The PDK used here is IHP SG13G2 with a modified .lib file: the timing, capacitance and power values were changed, while the .lef, .gds and wire RC files are unchanged. All results below are for the modified .lib, and differ from what the original PDK gives.

<file path="src/rtl/counter_pkg.sv">
// counter_pkg: shared mode and FSM state encodings for mode_counter.
// Rev 1.0
`default_nettype none

package counter_pkg;

  localparam int MODE_W  = 2;
  localparam int STATE_W = 2;

  typedef enum logic [MODE_W-1:0] {
    WRAP    = 2'b00,
    SAT     = 2'b01,
    ONESHOT = 2'b10,
    RSVD    = 2'b11
  } mode_e;

  typedef enum logic [STATE_W-1:0] {
    IDLE = 2'd0,
    RUN  = 2'd1,
    DONE = 2'd2
  } state_e;

endpackage

`default_nettype wire

</file>
<file path="src/rtl/counter_step.sv">
// counter_step: combinational next count value and boundary detection.
// Rev 1.0
`default_nettype none

module counter_step
  import counter_pkg::*;
#(
  parameter int               WIDTH   = 4,
  parameter logic [WIDTH-1:0] MAX_VAL = {WIDTH{1'b1}}
) (
  input  logic [WIDTH-1:0] out,
  input  logic             up,
  input  mode_e            mode,
  output logic [WIDTH-1:0] nxt,
  output logic             hit_bound,
  output logic             ovf_evt
);

  logic [WIDTH-1:0] bound;
  logic [WIDTH-1:0] opposite;
  logic [WIDTH-1:0] stepped;
  logic             at_bound;

  always_comb begin
    bound     = up ? MAX_VAL : '0;
    opposite  = up ? '0 : MAX_VAL;
    stepped   = up ? (out + WIDTH'(1)) : (out - WIDTH'(1));
    at_bound  = (out == bound);
    nxt       = stepped;
    hit_bound = 1'b0;
    ovf_evt   = 1'b0;
    if (at_bound) begin
      // Stepping past the bound: SAT and ONESHOT hold, WRAP and RSVD jump across.
      ovf_evt = 1'b1;
      nxt     = ((mode == SAT) || (mode == ONESHOT)) ? out : opposite;
    end else begin
      hit_bound = (stepped == bound);
    end
  end

endmodule

`default_nettype wire

</file>
<file path="src/rtl/mode_counter.sv">
// mode_counter: up/down counter with WRAP/SAT/ONESHOT modes and IDLE/RUN/DONE control FSM.
// Rev 1.0
`default_nettype none

module mode_counter
  import counter_pkg::*;
#(
  parameter int               WIDTH   = 4,
  parameter logic [WIDTH-1:0] MAX_VAL = {WIDTH{1'b1}}
) (
  input  logic             clk,
  input  logic             rst,
  input  logic             start,
  input  logic             stop,
  input  logic             en,
  input  logic             up,
  input  logic             clr,
  input  logic             load,
  input  logic [WIDTH-1:0] load_val,
  input  logic [1:0]       mode,
  output logic [WIDTH-1:0] out,
  output logic             tc,
  output logic             ovf,
  output logic             busy
);

  state_e           state_q;
  state_e           state_d;
  mode_e            mode_sel;
  logic [WIDTH-1:0] out_d;
  logic             tc_d;
  logic             ovf_d;
  logic             step;
  logic [WIDTH-1:0] nxt;
  logic             hit_bound;
  logic             ovf_evt;
  logic [WIDTH-1:0] load_clamped;

  assign mode_sel     = mode_e'(mode);
  assign load_clamped = (load_val > MAX_VAL) ? MAX_VAL : load_val;

  counter_step #(
    .WIDTH   (WIDTH),
    .MAX_VAL (MAX_VAL)
  ) u_step (
    .out       (out),
    .up        (up),
    .mode      (mode_sel),
    .nxt       (nxt),
    .hit_bound (hit_bound),
    .ovf_evt   (ovf_evt)
  );

  always_ff @(posedge clk or negedge rst) begin
    if (!rst) begin
      state_q <= IDLE;
    end else begin
      state_q <= state_d;
    end
  end

  always_comb begin
    state_d = state_q;
    out_d   = out;
    tc_d    = 1'b0;
    ovf_d   = ovf;
    step    = (state_q == RUN) && en && !clr && !load && !stop;

    if (clr) begin
      out_d = '0;
      ovf_d = 1'b0;
    end else if (load) begin
      out_d = load_clamped;
    end else if (step) begin
      out_d = nxt;
      tc_d  = hit_bound;
      if (ovf_evt) begin
        ovf_d = 1'b1;
      end
    end

    case (state_q)
      IDLE: begin
        if (start) begin
          state_d = RUN;
        end
      end
      RUN: begin
        // A ONESHOT step that lands on, or pushes against, the bound finishes the run.
        if (stop) begin
          state_d = IDLE;
        end else if (step && (mode_sel == ONESHOT) && (hit_bound || ovf_evt)) begin
          state_d = DONE;
        end
      end
      DONE: begin
        if (clr || load) begin
          state_d = IDLE;
        end
      end
      default: state_d = IDLE;
    endcase
  end

  always_ff @(posedge clk or negedge rst) begin
    if (!rst) begin
      out  <= '0;
      tc   <= 1'b0;
      ovf  <= 1'b0;
      busy <= 1'b0;
    end else begin
      out  <= out_d;
      tc   <= tc_d;
      ovf  <= ovf_d;
      busy <= (state_d == RUN);
    end
  end

endmodule

`default_nettype wire

</file>
<file path="config.mk">
export PLATFORM = ihp-sg13g2
export DESIGN_NAME = mode_counter
export DESIGN_NICKNAME = d
export VERILOG_FILES = /design/src/rtl/counter_pkg.sv /design/src/rtl/counter_step.sv /design/src/rtl/mode_counter.sv
export SDC_FILE = /design/constraint.sdc
export NUM_CORES = 1
export LEC_CHECK = 0
export ABC_CLOCK_PERIOD_IN_PS = 2029
export BUFFER_PORTS_ARGS = -buffer_cell sg13g2_buf_2
export CAP_MARGIN = 20
export CORE_AREA = 25 25 88 91
export CTS_BUF_LIST = sg13g2_buf_8
export CTS_CLUSTER_SIZE = 5
export DETAILED_ROUTE_END_ITERATION = 10
export DIE_AREA = 0 0 113 116
export GPL_TIMING_DRIVEN = 0
export HOLD_SLACK_MARGIN = 0.03
export LIB_FILES = /design/modified/sg13g2_stdcell_typ_1p20V_25C.lib
export PLACE_DENSITY_LB_ADDON = 0.05
export RECOVER_POWER = 100
export SYNTH_ARGS = -nofsm -noshare
export SYNTH_HDL_FRONTEND = slang
export SYNTH_SLANG_ARGS = --single-unit
</file>
<file path="constraint.sdc">
create_clock -name clk -period 2.03 [get_ports clk]
set_input_delay 0.406 -clock clk [delete_from_list [all_inputs] [get_ports clk]]
set_output_delay 0.406 -clock clk [all_outputs]
set_load 0.05 [all_outputs]
</file>
<file path="ihp-sg13g2_excerpts/config.mk">
# From ihp-sg13g2/config.mk (excerpt)
# The design's config.mk overrides what is set with ?=.
export DONT_USE_CELLS += \
sg13g2_lgcp_1 \
sg13g2_sighold \
sg13g2_slgcp_1 \
sg13g2_dfrbp_2
export MIN_ROUTING_LAYER    ?= Metal2
export MAX_ROUTING_LAYER    ?= Metal5
</file>
<file path="ihp-sg13g2_excerpts/tech.lef">
# From ihp-sg13g2/lef/sg13g2_tech.lef (excerpt)
LAYER Metal1
  TYPE ROUTING ;
  DIRECTION HORIZONTAL ;
  PITCH 0.42 ;
  WIDTH 0.16 ;
END Metal1
LAYER Metal2
  TYPE ROUTING ;
  DIRECTION VERTICAL ;
  PITCH 0.48 ;
  WIDTH 0.20 ;
END Metal2
LAYER Metal3
  TYPE ROUTING ;
  DIRECTION HORIZONTAL ;
  PITCH 0.42 ;
  WIDTH 0.20 ;
END Metal3
LAYER Metal4
  TYPE ROUTING ;
  DIRECTION VERTICAL ;
  PITCH 0.48 ;
  WIDTH 0.20 ;
END Metal4
LAYER Metal5
  TYPE ROUTING ;
  DIRECTION HORIZONTAL ;
  PITCH 0.42 ;
  WIDTH 0.20 ;
END Metal5
# From ihp-sg13g2/lef/sg13g2_stdcell.lef (excerpt)
SITE CoreSite
  CLASS CORE ;
  SIZE 0.48 BY 3.78 ;
END CoreSite
</file>
<file path="ihp-sg13g2_excerpts/setRC.tcl">
# From ihp-sg13g2/setRC.tcl (excerpt)
# kohm/um and pF/um, for estimates until the routed wires are extracted.
set_layer_rc -layer Metal2 -resistance 2.53519E-03 -capacitance 1.69121E-04
set_layer_rc -layer Metal3 -resistance 1.54329E-03 -capacitance 1.82832E-04
set_layer_rc -layer Metal4 -resistance 6.31424E-04 -capacitance 1.66454E-04
set_layer_rc -layer Metal5 -resistance 6.84051E-04 -capacitance 8.57431E-05
set_wire_rc -signal -resistance 2.07259E-03 -capacitance 1.73072E-04
set_wire_rc -clock -resistance 2.48603E-03 -capacitance 1.44812E-04
</file>
<file path="ihp-sg13g2_excerpts/modified/cells.lib">
/* modified .lib (not the original values) */
/* An excerpt, not the whole library; the values are the modified ones that the flow read. It holds,
   for a selection of cell families, the type with the most total area after synthesis of the first
   run. It also covers part of the worst setup path after layout of the first run. Delay tables are
   given for some arcs of that path, cut to the rows and columns near its slews and loads. Where
   several tables fit an arc's edges, the slowest sets its delay; tables that set no delay on this
   path are left out. The other tables are samples, cut to their first index points. Other cells,
   attributes and tables are omitted. */
/* /design/modified/sg13g2_stdcell_typ_1p20V_25C.lib (modified) */
library (sg13g2_stdcell_typ_1p20V_25C) {
  delay_model : table_lookup;
  capacitive_load_unit (1,pf);
  leakage_power_unit : "1pW";
  time_unit : "1ns";
  voltage_unit : "1V";
  nom_voltage : 1.2;
  power_lut_template (POWER_7x7ds1) {
    variable_1 : input_transition_time;
    variable_2 : total_output_net_capacitance;
  }
  lu_table_template (TIMING_DELAY_7x7ds1) {
    variable_1 : input_net_transition;
    variable_2 : total_output_net_capacitance;
  }
  power_lut_template (passive_POWER_7x1ds1) {
    variable_1 : input_transition_time;
  }
  cell (sg13g2_a21oi_1) {
    area : 9.072;
    cell_leakage_power : 104.174;
    pin (Y) {
      direction : "output";
      function : "!((A1*A2)+B1)";
      internal_power () {
        related_pin : "B1";
        rise_power (POWER_7x7ds1) {
          index_1 ("0.0186, 0.0966, 0.174");
          index_2 ("0.001, 0.0234");
          values ( \
            "0.00343946, 0.0041257", \
            "0.00334829, 0.00374402", \
            "0.00358447, 0.00362661" \
          );
        }
      }
    }
    pin (A1) {
      direction : "input";
      capacitance : 0.00277281;
    }
    pin (A2) {
      direction : "input";
      capacitance : 0.00280553;
    }
    pin (B1) {
      direction : "input";
      capacitance : 0.00264803;
    }
  }
  cell (sg13g2_a21oi_2) {
    area : 14.5152;
    pin (Y) {
      direction : "output";
      function : "!((A1*A2)+B1)";
      timing () {
        related_pin : "A2";
        timing_sense : negative_unate;
        timing_type : combinational;
        cell_rise (TIMING_DELAY_7x7ds1) {
          index_1 ("0.0186, 0.0966");
          index_2 ("0.001, 0.0468, 0.078");
          values ( \
            "0.0974012, 0.354731, 0.527261", \
            "0.150028, 0.418015, 0.590788" \
          );
        }
      }
    }
    pin (A1) {
      direction : "input";
      capacitance : 0.005348;
    }
    pin (A2) {
      direction : "input";
      capacitance : 0.00559386;
    }
    pin (B1) {
      direction : "input";
      capacitance : 0.0051889;
    }
  }
  cell (sg13g2_a221oi_1) {
    area : 14.5152;
    pin (Y) {
      direction : "output";
      function : "!((A1*A2)+(B1*B2)+C1)";
      timing () {
        related_pin : "A2";
        timing_sense : negative_unate;
        timing_type : combinational;
        when : "(A1 * B1 * !B2 * !C1)";
        cell_rise (TIMING_DELAY_7x7ds1) {
          index_1 ("0.174, 0.3294");
          index_2 ("0.001, 0.0234");
          values ( \
            "0.323649, 0.712854", \
            "0.382434, 0.793679" \
          );
        }
      }
    }
    pin (A1) {
      direction : "input";
      capacitance : 0.00272923;
    }
    pin (A2) {
      direction : "input";
      capacitance : 0.00276227;
    }
    pin (B1) {
      direction : "input";
      capacitance : 0.00269057;
    }
    pin (B2) {
      direction : "input";
      capacitance : 0.00277894;
    }
    pin (C1) {
      direction : "input";
      capacitance : 0.00262743;
    }
  }
  cell (sg13g2_and2_1) {
    area : 9.072;
    cell_leakage_power : 145.867;
    pin (X) {
      direction : "output";
      function : "(A*B)";
      timing () {
        related_pin : "A";
        timing_sense : positive_unate;
        timing_type : combinational;
        cell_rise (TIMING_DELAY_7x7ds1) {
          index_1 ("0.0186, 0.0966, 0.174");
          index_2 ("0.001, 0.0234, 0.039");
          values ( \
            "0.118673, 0.241797, 0.320025", \
            "0.176292, 0.301159, 0.379251", \
            "0.214104, 0.340449, 0.418946" \
          );
        }
      }
    }
    pin (A) {
      direction : "input";
      capacitance : 0.00239001;
    }
    pin (B) {
      direction : "input";
      capacitance : 0.00238395;
    }
  }
  cell (sg13g2_buf_16) {
    area : 45.36;
    pin (X) {
      direction : "output";
      function : "A";
      timing () {
        related_pin : "A";
        timing_sense : positive_unate;
        timing_type : combinational;
        cell_rise (TIMING_DELAY_7x7ds1) {
          index_1 ("0.0186, 0.0966, 0.174");
          index_2 ("0.001, 0.3744");
          values ( \
            "0.0973871, 0.226099", \
            "0.162881, 0.29367", \
            "0.205365, 0.339662" \
          );
        }
      }
    }
    pin (A) {
      direction : "input";
      capacitance : 0.0160269;
    }
  }
  cell (sg13g2_buf_2) {
    area : 9.072;
    pin (X) {
      direction : "output";
      function : "A";
      timing () {
        related_pin : "A";
        timing_sense : positive_unate;
        timing_type : combinational;
        cell_rise (TIMING_DELAY_7x7ds1) {
          index_1 ("0.174, 0.3294");
          index_2 ("0.001, 0.0468, 0.078");
          values ( \
            "0.204855, 0.331346, 0.407531", \
            "0.265858, 0.399708, 0.474651" \
          );
        }
      }
    }
    pin (A) {
      direction : "input";
      capacitance : 0.0024621;
    }
  }
  cell (sg13g2_buf_8) {
    area : 23.5872;
    cell_leakage_power : 443.322;
    pin (X) {
      direction : "output";
      function : "A";
    }
    pin (A) {
      direction : "input";
      capacitance : 0.00805183;
    }
  }
  cell (sg13g2_dfrbpq_1) {
    area : 48.9888;
    cell_leakage_power : 551.357;
    pin (Q) {
      direction : "output";
      function : "IQ";
      timing () {
        related_pin : "CLK";
        timing_sense : non_unate;
        timing_type : rising_edge;
        cell_rise (TIMING_DELAY_7x7ds1) {
          index_1 ("0.0186, 0.0966");
          index_2 ("0.001, 0.0234, 0.039");
          values ( \
            "0.212584, 0.301316, 0.360226", \
            "0.263681, 0.353195, 0.412262" \
          );
        }
      }
    }
    pin (CLK) {
      direction : "input";
      capacitance : 0.00290816;
      internal_power () {
        rise_power (passive_POWER_7x1ds1) {
          index_1 ("0.0186, 0.0966");
          values ( \
            "0.0112677, 0.0108737" \
          );
        }
      }
    }
    pin (D) {
      direction : "input";
      capacitance : 0.0014906;
    }
    pin (RESET_B) {
      direction : "input";
      capacitance : 0.00534099;
    }
    ff (IQ,IQN) {
      clear : "RESET_B'";
      clocked_on : "CLK";
      next_state : "D";
    }
  }
  cell (sg13g2_inv_1) {
    area : 5.4432;
    cell_leakage_power : 40.322;
    pin (Y) {
      direction : "output";
      function : "!(A)";
      timing () {
        related_pin : "A";
        timing_sense : negative_unate;
        timing_type : combinational;
        cell_rise (TIMING_DELAY_7x7ds1) {
          index_1 ("0.0186, 0.0966");
          index_2 ("0.001, 0.0234");
          values ( \
            "0.0220042, 0.0908397", \
            "0.0426217, 0.136296" \
          );
        }
      }
    }
    pin (A) {
      direction : "input";
      capacitance : 0.00306817;
    }
  }
  cell (sg13g2_mux2_2) {
    area : 19.9584;
    cell_leakage_power : 337.128;
    pin (X) {
      direction : "output";
      function : "(!S*A0)+(S*A1)";
      timing () {
        related_pin : "A0";
        timing_sense : positive_unate;
        timing_type : combinational;
        cell_rise (TIMING_DELAY_7x7ds1) {
          index_1 ("0.0186, 0.0966");
          index_2 ("0.001, 0.0468, 0.078");
          values ( \
            "0.145818, 0.271774, 0.343398", \
            "0.206856, 0.333537, 0.405042" \
          );
        }
      }
    }
    pin (A0) {
      direction : "input";
      capacitance : 0.00316017;
    }
    pin (A1) {
      direction : "input";
      capacitance : 0.00327781;
    }
    pin (S) {
      direction : "input";
      capacitance : 0.00574809;
    }
  }
  cell (sg13g2_nand2b_1) {
    area : 9.072;
    cell_leakage_power : 72.0261;
    pin (Y) {
      direction : "output";
      function : "!(!A_N*B)";
    }
    pin (A_N) {
      direction : "input";
      capacitance : 0.00190585;
    }
    pin (B) {
      direction : "input";
      capacitance : 0.00257156;
    }
  }
  cell (sg13g2_nand4_1) {
    area : 10.8864;
    pin (Y) {
      direction : "output";
      function : "!(A*B*C*D)";
      timing () {
        related_pin : "D";
        timing_sense : negative_unate;
        timing_type : combinational;
        cell_fall (TIMING_DELAY_7x7ds1) {
          index_1 ("0.0186, 0.0966");
          index_2 ("0.001, 0.0234, 0.039");
          values ( \
            "0.161765, 0.508736, 0.747706", \
            "0.212148, 0.565471, 0.805145" \
          );
        }
      }
    }
    pin (A) {
      direction : "input";
      capacitance : 0.00244038;
    }
    pin (B) {
      direction : "input";
      capacitance : 0.00255879;
    }
    pin (C) {
      direction : "input";
      capacitance : 0.00257471;
    }
    pin (D) {
      direction : "input";
      capacitance : 0.00254944;
    }
  }
  cell (sg13g2_nor3_1) {
    area : 9.072;
    cell_leakage_power : 65.608;
    pin (Y) {
      direction : "output";
      function : "!(A+B+C)";
      timing () {
        related_pin : "B";
        timing_sense : negative_unate;
        timing_type : combinational;
        cell_fall (TIMING_DELAY_7x7ds1) {
          index_1 ("0.0186, 0.0966, 0.174");
          index_2 ("0.001, 0.0234, 0.039");
          values ( \
            "0.0344739, 0.0967815, 0.138798", \
            "0.0699682, 0.155503, 0.20062", \
            "0.0899464, 0.199968, 0.252811" \
          );
        }
      }
    }
    pin (A) {
      direction : "input";
      capacitance : 0.00286043;
    }
    pin (B) {
      direction : "input";
      capacitance : 0.00287115;
    }
    pin (C) {
      direction : "input";
      capacitance : 0.00275382;
    }
  }
  cell (sg13g2_o21ai_1) {
    area : 9.072;
    cell_leakage_power : 84.8488;
    pin (Y) {
      direction : "output";
      function : "!((A1+A2)*B1)";
      timing () {
        related_pin : "A1";
        timing_sense : negative_unate;
        timing_type : combinational;
        cell_rise (TIMING_DELAY_7x7ds1) {
          index_1 ("0.0186, 0.0966");
          index_2 ("0.001, 0.0234");
          values ( \
            "0.12232, 0.409237", \
            "0.174487, 0.468539" \
          );
        }
      }
    }
    pin (A1) {
      direction : "input";
      capacitance : 0.00374242;
    }
    pin (A2) {
      direction : "input";
      capacitance : 0.00370807;
    }
    pin (B1) {
      direction : "input";
      capacitance : 0.00356269;
    }
  }
  cell (sg13g2_or2_1) {
    area : 9.072;
    cell_leakage_power : 82.7244;
    pin (X) {
      direction : "output";
      function : "(A+B)";
      timing () {
        related_pin : "A";
        timing_sense : positive_unate;
        timing_type : combinational;
        cell_rise (TIMING_DELAY_7x7ds1) {
          index_1 ("0.0186, 0.0966, 0.174");
          index_2 ("0.001, 0.0234, 0.039");
          values ( \
            "0.0682037, 0.148033, 0.200587", \
            "0.113172, 0.193634, 0.246252", \
            "0.142171, 0.223685, 0.276254" \
          );
        }
      }
    }
    pin (A) {
      direction : "input";
      capacitance : 0.00274031;
    }
    pin (B) {
      direction : "input";
      capacitance : 0.0025498;
    }
  }
  cell (sg13g2_xnor2_1) {
    area : 14.5152;
    cell_leakage_power : 220.087;
    pin (Y) {
      direction : "output";
      function : "!(A^B)";
      timing () {
        related_pin : "B";
        timing_sense : positive_unate;
        timing_type : combinational;
        when : "A";
        cell_fall (TIMING_DELAY_7x7ds1) {
          index_1 ("0.0186, 0.0966");
          index_2 ("0.001, 0.0234");
          values ( \
            "0.0791339, 0.179509", \
            "0.114354, 0.217383" \
          );
        }
      }
      internal_power () {
        related_pin : "B";
        rise_power (POWER_7x7ds1) {
          index_1 ("0.0186, 0.0966, 0.174");
          index_2 ("0.001, 0.0234");
          values ( \
            "0.00747738, 0.0074463", \
            "0.00716042, 0.00730861", \
            "0.00716567, 0.00732172" \
          );
        }
      }
    }
    pin (A) {
      direction : "input";
      capacitance : 0.00573423;
    }
    pin (B) {
      direction : "input";
      capacitance : 0.00519008;
    }
  }
}
</file>
Results with the modified .lib:
Cells and area after synthesis of the first run, for the excerpt's cell types
Cells by type
  dfrbpq_1: number 8, area of all instances 391.9 µm²
  xnor2_1: number 4, area of all instances 58.1 µm²
  a21oi_1: number 6, area of all instances 54.4 µm²
  buf_8: number 2, area of all instances 47.2 µm²
  o21ai_1: number 5, area of all instances 45.4 µm²
  a21oi_2: number 3, area of all instances 43.5 µm²
  nand2b_1: number 4, area of all instances 36.3 µm²
  nor3_1: number 4, area of all instances 36.3 µm²
  or2_1: number 3, area of all instances 27.2 µm²
  mux2_2: number 1, area of all instances 20.0 µm²
  and2_1: number 2, area of all instances 18.1 µm²
  a221oi_1: number 1, area of all instances 14.5 µm²
  inv_1: number 2, area of all instances 10.9 µm²
  nand4_1: number 1, area of all instances 10.9 µm²
  types not in the excerpt (9): number 14, area of all instances 147.0 µm²
  all cells: number 60, area of all instances 961.6 µm²

Worst setup path after layout of the first run, arc by arc
With extracted wires. A load is pins plus wire; the timer also models wire resistance, so a delay can differ from the table's value at that load.
Launch
  path kind: input to register
  arrival at the input port: 0.4060 ns
Arcs
  buf_16: pins A->X, edges rise->rise, wire delay to the input 0.0003 ns, input transition 0.0005 ns, load 0.0209 pF, cell delay 0.0890 ns
  buf_16: pins A->X, edges rise->rise, wire delay to the input 0.0002 ns, input transition 0.0318 ns, load 0.0156 pF, cell delay 0.1135 ns
  nand4_1: pins D->Y, edges rise->fall, wire delay to the input 0.0002 ns, input transition 0.0322 ns, load 0.0082 pF, cell delay 0.2830 ns
  a221oi_1: pins A2->Y, edges fall->rise, wire delay to the input 0.0000 ns, input transition 0.2605 ns, load 0.0033 pF, cell delay 0.3968 ns
  buf_2: pins A->X, edges rise->rise, wire delay to the input 0.0000 ns, input transition 0.2360 ns, load 0.0206 pF, cell delay 0.2842 ns
  nor3_1: pins B->Y, edges rise->fall, wire delay to the input 0.0002 ns, input transition 0.1012 ns, load 0.0064 pF, cell delay 0.0921 ns
  xnor2_1: pins B->Y, edges fall->fall, wire delay to the input 0.0001 ns, input transition 0.0620 ns, load 0.0078 pF, cell delay 0.1297 ns
  a21oi_2: pins A2->Y, edges fall->rise, wire delay to the input 0.0001 ns, input transition 0.0852 ns, load 0.0020 pF, cell delay 0.1479 ns
At the end point
  arrival: 1.9434 ns
  required time: 2.0677 ns
  slack: 0.1243 ns

Results with the modified .lib:
==> flow_metrics.tcl, run 1 <==
set metrics [dict create \
    cp_num_buf_inv 3 \
    p_leak_uw 0.159 \
    grt_usage 0.0246 \
    whs_ns 0.388 \
    worstMarginPinSlew_ns 0.425 \
    cts.path.max_buffers 2 \
    cts-root-buf "buf_8" \
    ant_nets 0 \
    crit_chain "buf_16 -> buf_16 -> nand4_1 -> a221oi_1 -> buf_2 -> nor3_1 -> xnor2_1 -> a21oi_2" \
    final-max-slew-violation-count 0 \
    grt_start_max_net_pins 9 \
    drt_first_pass_iters 3 \
    n_antenna_cell 0 \
    rsz0062_at_grt "yes" \
    synth_flop_cell "dfrbpq_1" \
    cp_top_family "compound AO/OA/AOI/OAI gates" \
    slowest_delay_ns 0.40 \
    layout.cells.non_filler 93 \
    drt-metal2-wl_um 1270 \
    use_metal2 0.0619 \
    ys_types 23 \
    post-dp-hpwl_um 1770 \
    ys_ff_latch 8 \
    fin_skew_ns 0.000903 \
    grt_pass1_vias 524 \
    cts_tree "done" \
    post-place-ws_ns -0.366 \
    regToRegSetupSlack_ns 0.14 \
    syn_nets 74 \
    area_delta_synth_final_pct 40.4 \
    busiest_layer "Metal2" \
    start_util 0.240 \
    dieArea_um2 13100 \
    vdd_ir_drop_max_mv 3.13 \
    endpoint_kind "flop" \
    setup_violations 0 \
    critPathArrivalTime_ns 1.94 \
    routedWlPerCell_um 24.3 \
    p_per_area_nw_per_um2 402 \
    via_per_inst 5.38 \
    placed_cells 80 \
    yosysSeqAreaShare 0.408 \
    grt_util_metal3 0.0386 \
    synth.avg_cell_area_um2 16.0 \
    cts_max_level 1 \
    hold_viol_final 0 \
    remaining_drc_errors 0 \
    wirelength_um 2260 \
    cts_buffers 3 \
    die_w_um 113 \
    io_pins 21 \
    fmax_mhz 525 \
    postCtsHoldBufs 0 \
    design.core.area_um2 4010 \
    port_buffers 19 \
    synth_common_cells "dfrbpq_1, a21oi_1, o21ai_1" \
    nWellTaps 0 \
    vias 500 \
    outcome "finished clean" \
    yosys.area.top_type_share 0.408 \
    dr.first_iter.drc_count 41 \
    worstSetupStartpointType "primary input" \
    synthCells 60 \
    path_max_fanout 4 \
    drv_cap 0 \
    wl_metal4_um 13 \
    dieHeight_um 116 \
    globalRouteOverflowTotal 0 \
    ys_warn_count 1 \
    grt_pass1_wl_um 3360 \
    use_metal4 0 \
    period_share 0.939 \
    insertion_delay_ns 0.22 \
    nets 109 \
    relSlewSlack 0.830 \
    path_class "in2reg" \
    route.metal3.wl_um 980 \
    clk_pin_slew_ns 0.04 \
    gp_congestion 0.489 \
    syn_area_um2 962 \
    synth_most_common_cell "dfrbpq_1" \
    required_ns 2.07 \
    fill_cells 284 \
    hp-class "in2reg" \
    synth_top_cell_by_area "dfrbpq_1" \
    finalSetupTns_ns 0 \
    postLayoutSetupSlackWorst_ns 0.124 \
    crit_slowest_cell "a221oi_1" \
    row_count 17 \
    synth_area_leaders "dfrbpq_1, xnor2_1, a21oi_1, buf_8, o21ai_1" \
    drive_gt1_frac 0.323 \
    drv_fanout 0 \
    cts.sinks 8 \
    min_period_ns 1.91 \
    path_common_cell "buf_16" \
    antenna_found_initial 0 \
]
state kept, by name (all words and copies together), names as in the netlist:
name	count
out	4
busy	1
ovf	1
state_q	1
tc	1
power breakdown:
part	switching (µW)	total, µW	internal, µW
clock	43.0	206	163
combinational	43.1	101	58.0
sequential	7.23	236	228
worst register-to-register path, stage delays in order, from the launching register on:
cell      delay, ns
dfrbpq_2       0.27
buf_8          0.14
nand4_1        0.24
a221oi_1       0.40
buf_2          0.28
nor3_1         0.09
xnor2_1        0.13
a21oi_2        0.15
cell families (layout without fill, tap and decap cells):
kind of cell | Yosys count | after routing | synth area share
xor gates and xnor gates | 6 | 6 | 0.0906
buffers and inverters | 4 | 37 | 0.0604
AOI/OAI and AO/OA | 15 | 15 | 0.164
muxes | 1 | 1 | 0.0208
DFF | 8 | 8 | 0.408
and+or+nand+nor | 26 | 26 | 0.257
worst paths after layout:
check / start / end / depth (start not counted)
worst max-delay path: up / out[1]$_DFFE_PN0P_ / 8
worst min-delay path: clr / ovf$_DFFE_PN0P_ / 2
worst max register to register: out[0]$_DFFE_PN0P_ / out[1]$_DFFE_PN0P_ / 7
worst min register to register: state_q[1]$_DFF_PN0_ / busy$_DFF_PN0_ / 1
max in group asynchronous: rst / out[1]$_DFFE_PN0P_ / 1
min in group asynchronous: rst / out[0]$_DFFE_PN0P_ / 1
placed cells by master (no fill, tap or decap), types with 2 or more instances in the layout:
cell type and n:
or2_1 3, a21oi_2 3, buf_1 14, nand2_1 3, inv_1 2, dfrbpq_1 5
buf_2 15, and2_1 2, nor2_1 2, buf_8 4, xnor2_1 4, nand2b_1 4
dfrbpq_2 3, nor3_1 3, xor2_1 2, a21oi_1 6, o21ai_1 5, nor4_1 2
buf_16 2
routing by layer:
| layer | part of all wire | up-vias |
|---|---|---|
| Metal2 | 0.56 | 209 |
| Metal1 | - | 287 |
| Metal4 | 0.0057 | 0 |
| Metal5 | 0 | - |
| Metal3 | 0.43 | 4 |
repair_timing:
item / CTS / global route
pin swaps: 1 / 4
resized for setup: 0 / 7
setup buffers: 1 / 9
gates cloned: 0 / 0
endpoints found under the setup margin: 4 / 4
stage by stage:
stage          total power [µW]  utilization  cell area, µm²
6_report                    543        0.337            1350
3_3_place_gp                326        0.284            1140
5_1_grt                     563        0.337            1350
2_1_floorplan               296            -             965
3_5_place_dp                326        0.286            1140
4_1_cts                     534        0.305            1220
area by class of cell:
class / count / area (µm²) / area share
buffer: 2 / 68.9 / 0.0511
timing repair buffer: 30 / 283 / 0.210
multi-input combinational: 48 / 519 / 0.384
sequential: 8 / 397 / 0.294
inverter: 2 / 10.9 / 0.00806
clock buffer: 3 / 70.8 / 0.0524
Note: power is estimated with default switching activity, not from simulation.
==> run 2: changes to the inputs <==
--- a/config.mk
+++ b/config.mk
@@ -18,6 +18,8 @@
 export LIB_FILES = /design/modified/sg13g2_stdcell_typ_1p20V_25C.lib
 export PLACE_DENSITY_LB_ADDON = 0.05
 export RECOVER_POWER = 100
+export REMOVE_ABC_BUFFERS = 1
 export SYNTH_ARGS = -nofsm -noshare
 export SYNTH_HDL_FRONTEND = slang
 export SYNTH_SLANG_ARGS = --single-unit
+export TNS_END_PERCENT = 1
Results with the modified .lib:
==> flow_metrics.tcl, run 2 (synthesized netlist as in run 1, its figures left out) <==
set metrics [dict create \
    outcome "finished clean" \
    rsz0062_at_grt "yes" \
    io_pins 21 \
    antenna_found_initial 0 \
    dieHeight_um 116 \
    min_from "clr" \
    drive_gt1_frac 0.358 \
    remaining_drc_errors 0 \
    crit_chain "buf_8 -> nand4_1 -> a221oi_1 -> buf_2 -> nor3_2 -> xnor2_1 -> a21oi_2" \
    area_delta_synth_final_pct 39.8 \
    design.core.area_um2 4010 \
    fill_cells 291 \
    cts.sinks 8 \
    n_antenna_cell 0 \
    routedWlPerCell_um 27.1 \
    postLayoutSetupSlackWorst_ns 0.0599 \
    port_buffers 20 \
    post-dp-hpwl_um 1900 \
    reg2reg_from "out[0]$_DFFE_PN0P_" \
    cts_max_level 1 \
    final_common_cell "buf_2" \
    cts_tree "done" \
    period_share 0.971 \
    placed_cells 80 \
    final_cell_mix "buf_2, buf_1, dfrbpq_1, buf_8" \
    slowest_delay_ns 0.41 \
    clk_pin_slew_ns 0.04 \
    regToRegSetupSlack_ns 0.06 \
    via_per_inst 5.65 \
    crit_slowest_cell "a221oi_1" \
    hold_viol_final 0 \
    reg2regPathDepth 7 \
    required_ns 2.07 \
    grt_util_metal3 0.0451 \
    drt-metal2-wl_um 1550 \
    ant_nets 0 \
    vias 537 \
    use_metal4 0 \
    insertion_delay_ns 0.23 \
    wl_metal4_um 28 \
    hold_end "ovf$_DFFE_PN0P_" \
    min_period_ns 1.97 \
    globalRouteOverflowTotal 0 \
    post-place-ws_ns -0.504 \
    grt_pass1_vias 568 \
    postCtsHoldBufs 0 \
    gp_congestion 0.494 \
    drv_cap 0 \
    die_w_um 113 \
    vdd_ir_drop_max_mv 4.46 \
    cts-root-buf "buf_8" \
    p_per_area_nw_per_um2 403 \
    grt_usage 0.0278 \
    fin_skew_ns 0.00131 \
    use_metal2 0.0682 \
    start_util 0.240 \
    worstMarginPinSlew_ns 0.433 \
    path_class "reg2reg" \
    fmax_mhz 508 \
    cts.path.max_buffers 2 \
    hp-class "in2reg" \
    largest_reg_flops 4 \
    nWellTaps 0 \
    final-max-slew-violation-count 0 \
    grt_pass1_wl_um 3790 \
    row_count 17 \
    wirelength_um 2570 \
    hold_path_depth 2 \
    endpoint_kind "flop" \
    critPathArrivalTime_ns 2.01 \
    route.metal3.wl_um 990 \
    grt_start_max_net_pins 9 \
    setup_violations 0 \
    top_register "out" \
    dieArea_um2 13100 \
    nets 111 \
    cts_buffers 3 \
    dr.first_iter.drc_count 27 \
    p_leak_uw 0.158 \
    relSlewSlack 0.827 \
    rr_endpoint "out[3]$_DFFE_PN0P_" \
    drv_fanout 0 \
    layout.cells.non_filler 95 \
    path_max_fanout 7 \
    drt_first_pass_iters 4 \
    busiest_layer "Metal2" \
    worstSetupStartpointType "flop" \
]
==> run 2: cell types whose count changed in the layout (fill, tap and decap cells not counted), sizes merged <==
cell / previous run / this run
buf: 35 / 37
==> run 2: per-layer routing <==
| metal | vias up | share of wire |
|---|---|---|
| Metal1 | 290 | - |
| Metal2 | 237 | 0.60 |
| Metal3 | 10 | 0.39 |
| Metal4 | 0 | 0.011 |
| Metal5 | - | 0 |
==> run 2: worst max path at each step <==
stage	startpoint	slack, ns	depth (start not counted)	to
final	out[0]$_DFFE_PN0P_	0.06	7	out[3]$_DFFE_PN0P_
after global routing	out[0]$_DFFE_PN0P_	-0.12	7	out[3]$_DFFE_PN0P_
after CTS	out[0]$_DFFE_PN0P_	0.03	7	out[2]$_DFFE_PN0P_
after detailed placement	up	-0.50	7	out[2]$_DFFE_PN0P_
after global placement	up	-0.20	6	out[2]$_DFFE_PN0P_
after floorplan	out[0]$_DFFE_PN0P_	-0.04	5	out[2]$_DFFE_PN0P_
==> run 2: layout make-up <==
| class | instances | area [µm²] | share of cell area |
|---|---|---|---|
| inverters | 2 | 10.9 | 0.00810 |
| multi-input cells | 48 | 543 | 0.404 |
| flip-flops and latches | 8 | 396 | 0.294 |
| repair buffers | 34 | 325 | 0.242 |
| clock buffers | 3 | 70.8 | 0.0526 |
==> run 2: critical path, delay by kind of cell, from the launching register on <==
kind            cells  cell delay (ns)
buf+inv             2             0.47
flops               1             0.27
compound gates      2             0.56
xor+xnor            1             0.14
simple gates        2             0.36
==> run 2: where the power goes <==
part	total [µW]	internal, µW	switching [µW]
registers	236	228	7.75
clock network	208	163	44.2
logic	98.5	53.8	44.6
total	542	445	96.6
==> run 2: what timing repair did <==
action / in CTS / in global routing
setup buffers: 5 / 7
endpoints found under the setup margin: 4 / 5
cloned: 0 / 0
gates resized for setup: 6 / 8
pin swaps: 2 / 4
==> run 2: metrics by stage <==
stage          setup TNS [ns]  hold WS [ns]  cell area, µm²   util  power (µW)
6_report                    0         0.396            1340  0.335         542
5_1_grt                -0.437         0.390            1340  0.335         563
4_1_cts                     0         0.389            1250  0.312         537
3_5_place_dp            -1.99         0.388            1110  0.277         320
3_3_place_gp           -0.774         0.407            1100  0.273         319
2_1_floorplan          -0.127         0.356             914      -         286
==> run 3: changes to the inputs <==
--- a/config.mk
+++ b/config.mk
@@ -5,6 +5,7 @@
 export SDC_FILE = /design/constraint.sdc
 export NUM_CORES = 1
 export LEC_CHECK = 0
+export ABC_AREA = 1
 export ABC_CLOCK_PERIOD_IN_PS = 2029
 export BUFFER_PORTS_ARGS = -buffer_cell sg13g2_buf_2
 export CAP_MARGIN = 20
Results with the modified .lib:
==> flow_metrics.tcl, run 3 <==
set metrics [dict create \
    final_common_cell "inv_1" \
    yosysSeqAreaShare 0.354 \
    slowest_delay_ns 0.29 \
    power_frac_comb 0.241 \
    cts_buffers 3 \
    globalRouteOverflowTotal 0 \
    clk_pin_slew_ns 0.04 \
    ys_types 16 \
    cts-root-buf "buf_8" \
    syn_area_um2 1110 \
    fill_cells 289 \
    cts_tree "done" \
    grt_pass1_wl_um 3670 \
    fin_skew_ns 0.000829 \
    postCtsHoldBufs 0 \
    synthCells 86 \
    setup_violations 0 \
    cp_num_buf_inv 2 \
    antenna_found_initial 0 \
    synth.avg_cell_area_um2 12.9 \
    fin_area_um2 1320 \
    path_common_cell "nor2b_2" \
    synth_compound_area_frac 0.0868 \
    crit_slowest_cell "xor2_1" \
    crit_chain "buf_2 -> xor2_1 -> nor2b_1 -> nor2b_2 -> xnor2_1 -> nor2_1 -> nor2_1 -> nor3_2 -> nor2b_2 -> nor2b_2 -> nor2b_2 -> nor2b_2 -> inv_1" \
    ant_nets 0 \
    p_sw_uw 129 \
    synth_top_cell_by_area "dfrbpq_1" \
    synth_xor_area_frac 0.131 \
    yosys.area.top_type_share 0.354 \
    required_ns 2.11 \
    row_count 17 \
    fmax_mhz 565 \
    vias 523 \
    insertion_delay_ns 0.22 \
    synth_common_cells "inv_1, nor2_1, dfrbpq_1" \
    wirelength_um 2300 \
    path_class "in2reg" \
    power.internal_uw 464 \
    area_delta_synth_final_pct 19.3 \
    dr.first_iter.drc_count 32 \
    p_leak_uw 0.160 \
    relSlewSlack 0.818 \
    gp_congestion 0.500 \
    synth-simple-area-share 0.303 \
    nets 124 \
    hp-class "in2reg" \
    design.core.area_um2 4010 \
    synthMuxAreaShare 0 \
    nWellTaps 0 \
    grt_usage 0.0269 \
    synth_most_common_cell "inv_1" \
    synth_comb_area_leader "simple AND/OR/NAND/NOR gates" \
    min_period_ns 1.77 \
    die_w_um 113 \
    final-max-slew-violation-count 0 \
    port_buffers 20 \
    p_total_uw 593 \
    start_util 0.276 \
    crit_cells 13 \
    post-place-ws_ns -0.0110 \
    cp_top_family "simple AND/OR/NAND/NOR gates" \
    worstSetupStartpointType "primary input" \
    critPathArrivalTime_ns 1.85 \
    sequentialPowerShare 0.409 \
    post-dp-hpwl_um 1970 \
    period_share 0.873 \
    reg2regPathDepth 8 \
    path_max_fanout 7 \
    n_antenna_cell 0 \
    via_per_inst 4.84 \
    p_per_area_nw_per_um2 449 \
    drt_first_pass_iters 4 \
    final_cell_mix "inv_1, nor2_1, buf_2" \
    dpl_cell_area_um2 1260 \
    rsz0062_at_grt "no" \
    dieArea_um2 13100 \
    cts.path.max_buffers 2 \
    cts_setup_buffers 0 \
    hold_viol_final 0 \
    cts-resized-gates 0 \
    dieHeight_um 116 \
    synth_flop_cell "dfrbpq_1" \
    grt_start_max_net_pins 9 \
    io_pins 21 \
    endpoint_kind "flop" \
    remaining_drc_errors 0 \
    ys_ff_latch 8 \
    vdd_ir_drop_max_mv 3.86 \
    largest_reg_flops 4 \
    worstMarginPinSlew_ns 0.456 \
    ys_warn_count 1 \
    drv_cap 0 \
    grt_pass1_vias 566 \
    hold_path_depth 2 \
    postLayoutSetupSlackWorst_ns 0.259 \
    synth_area_leaders "dfrbpq_1, inv_1, nor2_1, xnor2_1, nor2b_2" \
    cts.sinks 8 \
    finalSetupTns_ns 0 \
    top_register "out" \
    drive_gt1_frac 0.222 \
    outcome "finished clean" \
    cts_max_level 1 \
    drv_fanout 0 \
    routedWlPerCell_um 21.3 \
    switching_share 0.218 \
    clockPowerShare 0.351 \
]
run 3: path summary, 6_finish.rpt:
path,start,to,slack [ns]
min in group asynchronous,rst,out[2]$_DFFE_PN0P_,0.87
max in group asynchronous,rst,state_q[1]$_DFF_PN0_,1.13
max reg2reg,out[2]$_DFFE_PN0P_,out[3]$_DFFE_PN0P_,0.32
min reg2reg,ovf$_DFFE_PN0P_,ovf$_DFFE_PN0P_,0.43
min,clr,ovf$_DFFE_PN0P_,0.43
max,up,busy$_DFF_PN0_,0.26
run 3: logic make-up (layout without fill, tap and decap cells):
family	after synthesis	in the layout
and+or+nand+nor	36	36
AOI/OAI and AO/OA	10	10
buffers and inverters	22	44
DFF	8	8
xor gates and xnor gates	10	10
run 3: area by class of cell:
class | instances | area, µm² | share of cell area
Multi-Input combinational cell | 56 | 577 | 0.437
Sequential cell | 8 | 392 | 0.297
Timing Repair Buffer | 20 | 167 | 0.126
Inverter | 21 | 114 | 0.0865
Clock buffer | 3 | 70.8 | 0.0536
run 3: per-layer routing:
layer / vias to the layer above / routed length (µm) / GRT usage
Metal1: 311 / - / -
Metal2: 210 / 1280 / 0.0661
Metal3: 2 / 1020 / 0.0437
Metal4: 0 / 2 / 0
Metal5: - / 0 / 0
run 3: per-stage QoR:
| step | hold slack (ns) | util | std cells |
|---|---|---|---|
| floorplan | 0.465 | - | 85 |
| global placement | 0.419 | 0.315 | 105 |
| detailed placement | 0.419 | 0.315 | 105 |
| CTS | 0.424 | 0.333 | 108 |
| global route | 0.432 | 0.329 | 108 |
| finish | 0.427 | 0.329 | 108 |
run 3: power by group through the flow:
| stage | Combinational (µW) | Sequential (µW) | Clock [µW] |
|---|---|---|---|
| CTS | 150 | 243 | 211 |
| finish | 143 | 242 | 208 |
| detailed placement | 149 | 246 | 0 |
| global route | 158 | 244 | 221 |
| global placement | 150 | 245 | 0 |
| floorplan | 85.0 | 264 | 0 |
run 3: worst register-to-register path, delay by kind of cell, from the launching register on:
family | cells | stage delay, ns
and+or+nand+nor | 4 | 0.63
xor gates and xnor gates | 1 | 0.18
DFF | 1 | 0.33
buffers and inverters | 1 | 0.05
AOI/OAI and AO/OA | 2 | 0.36
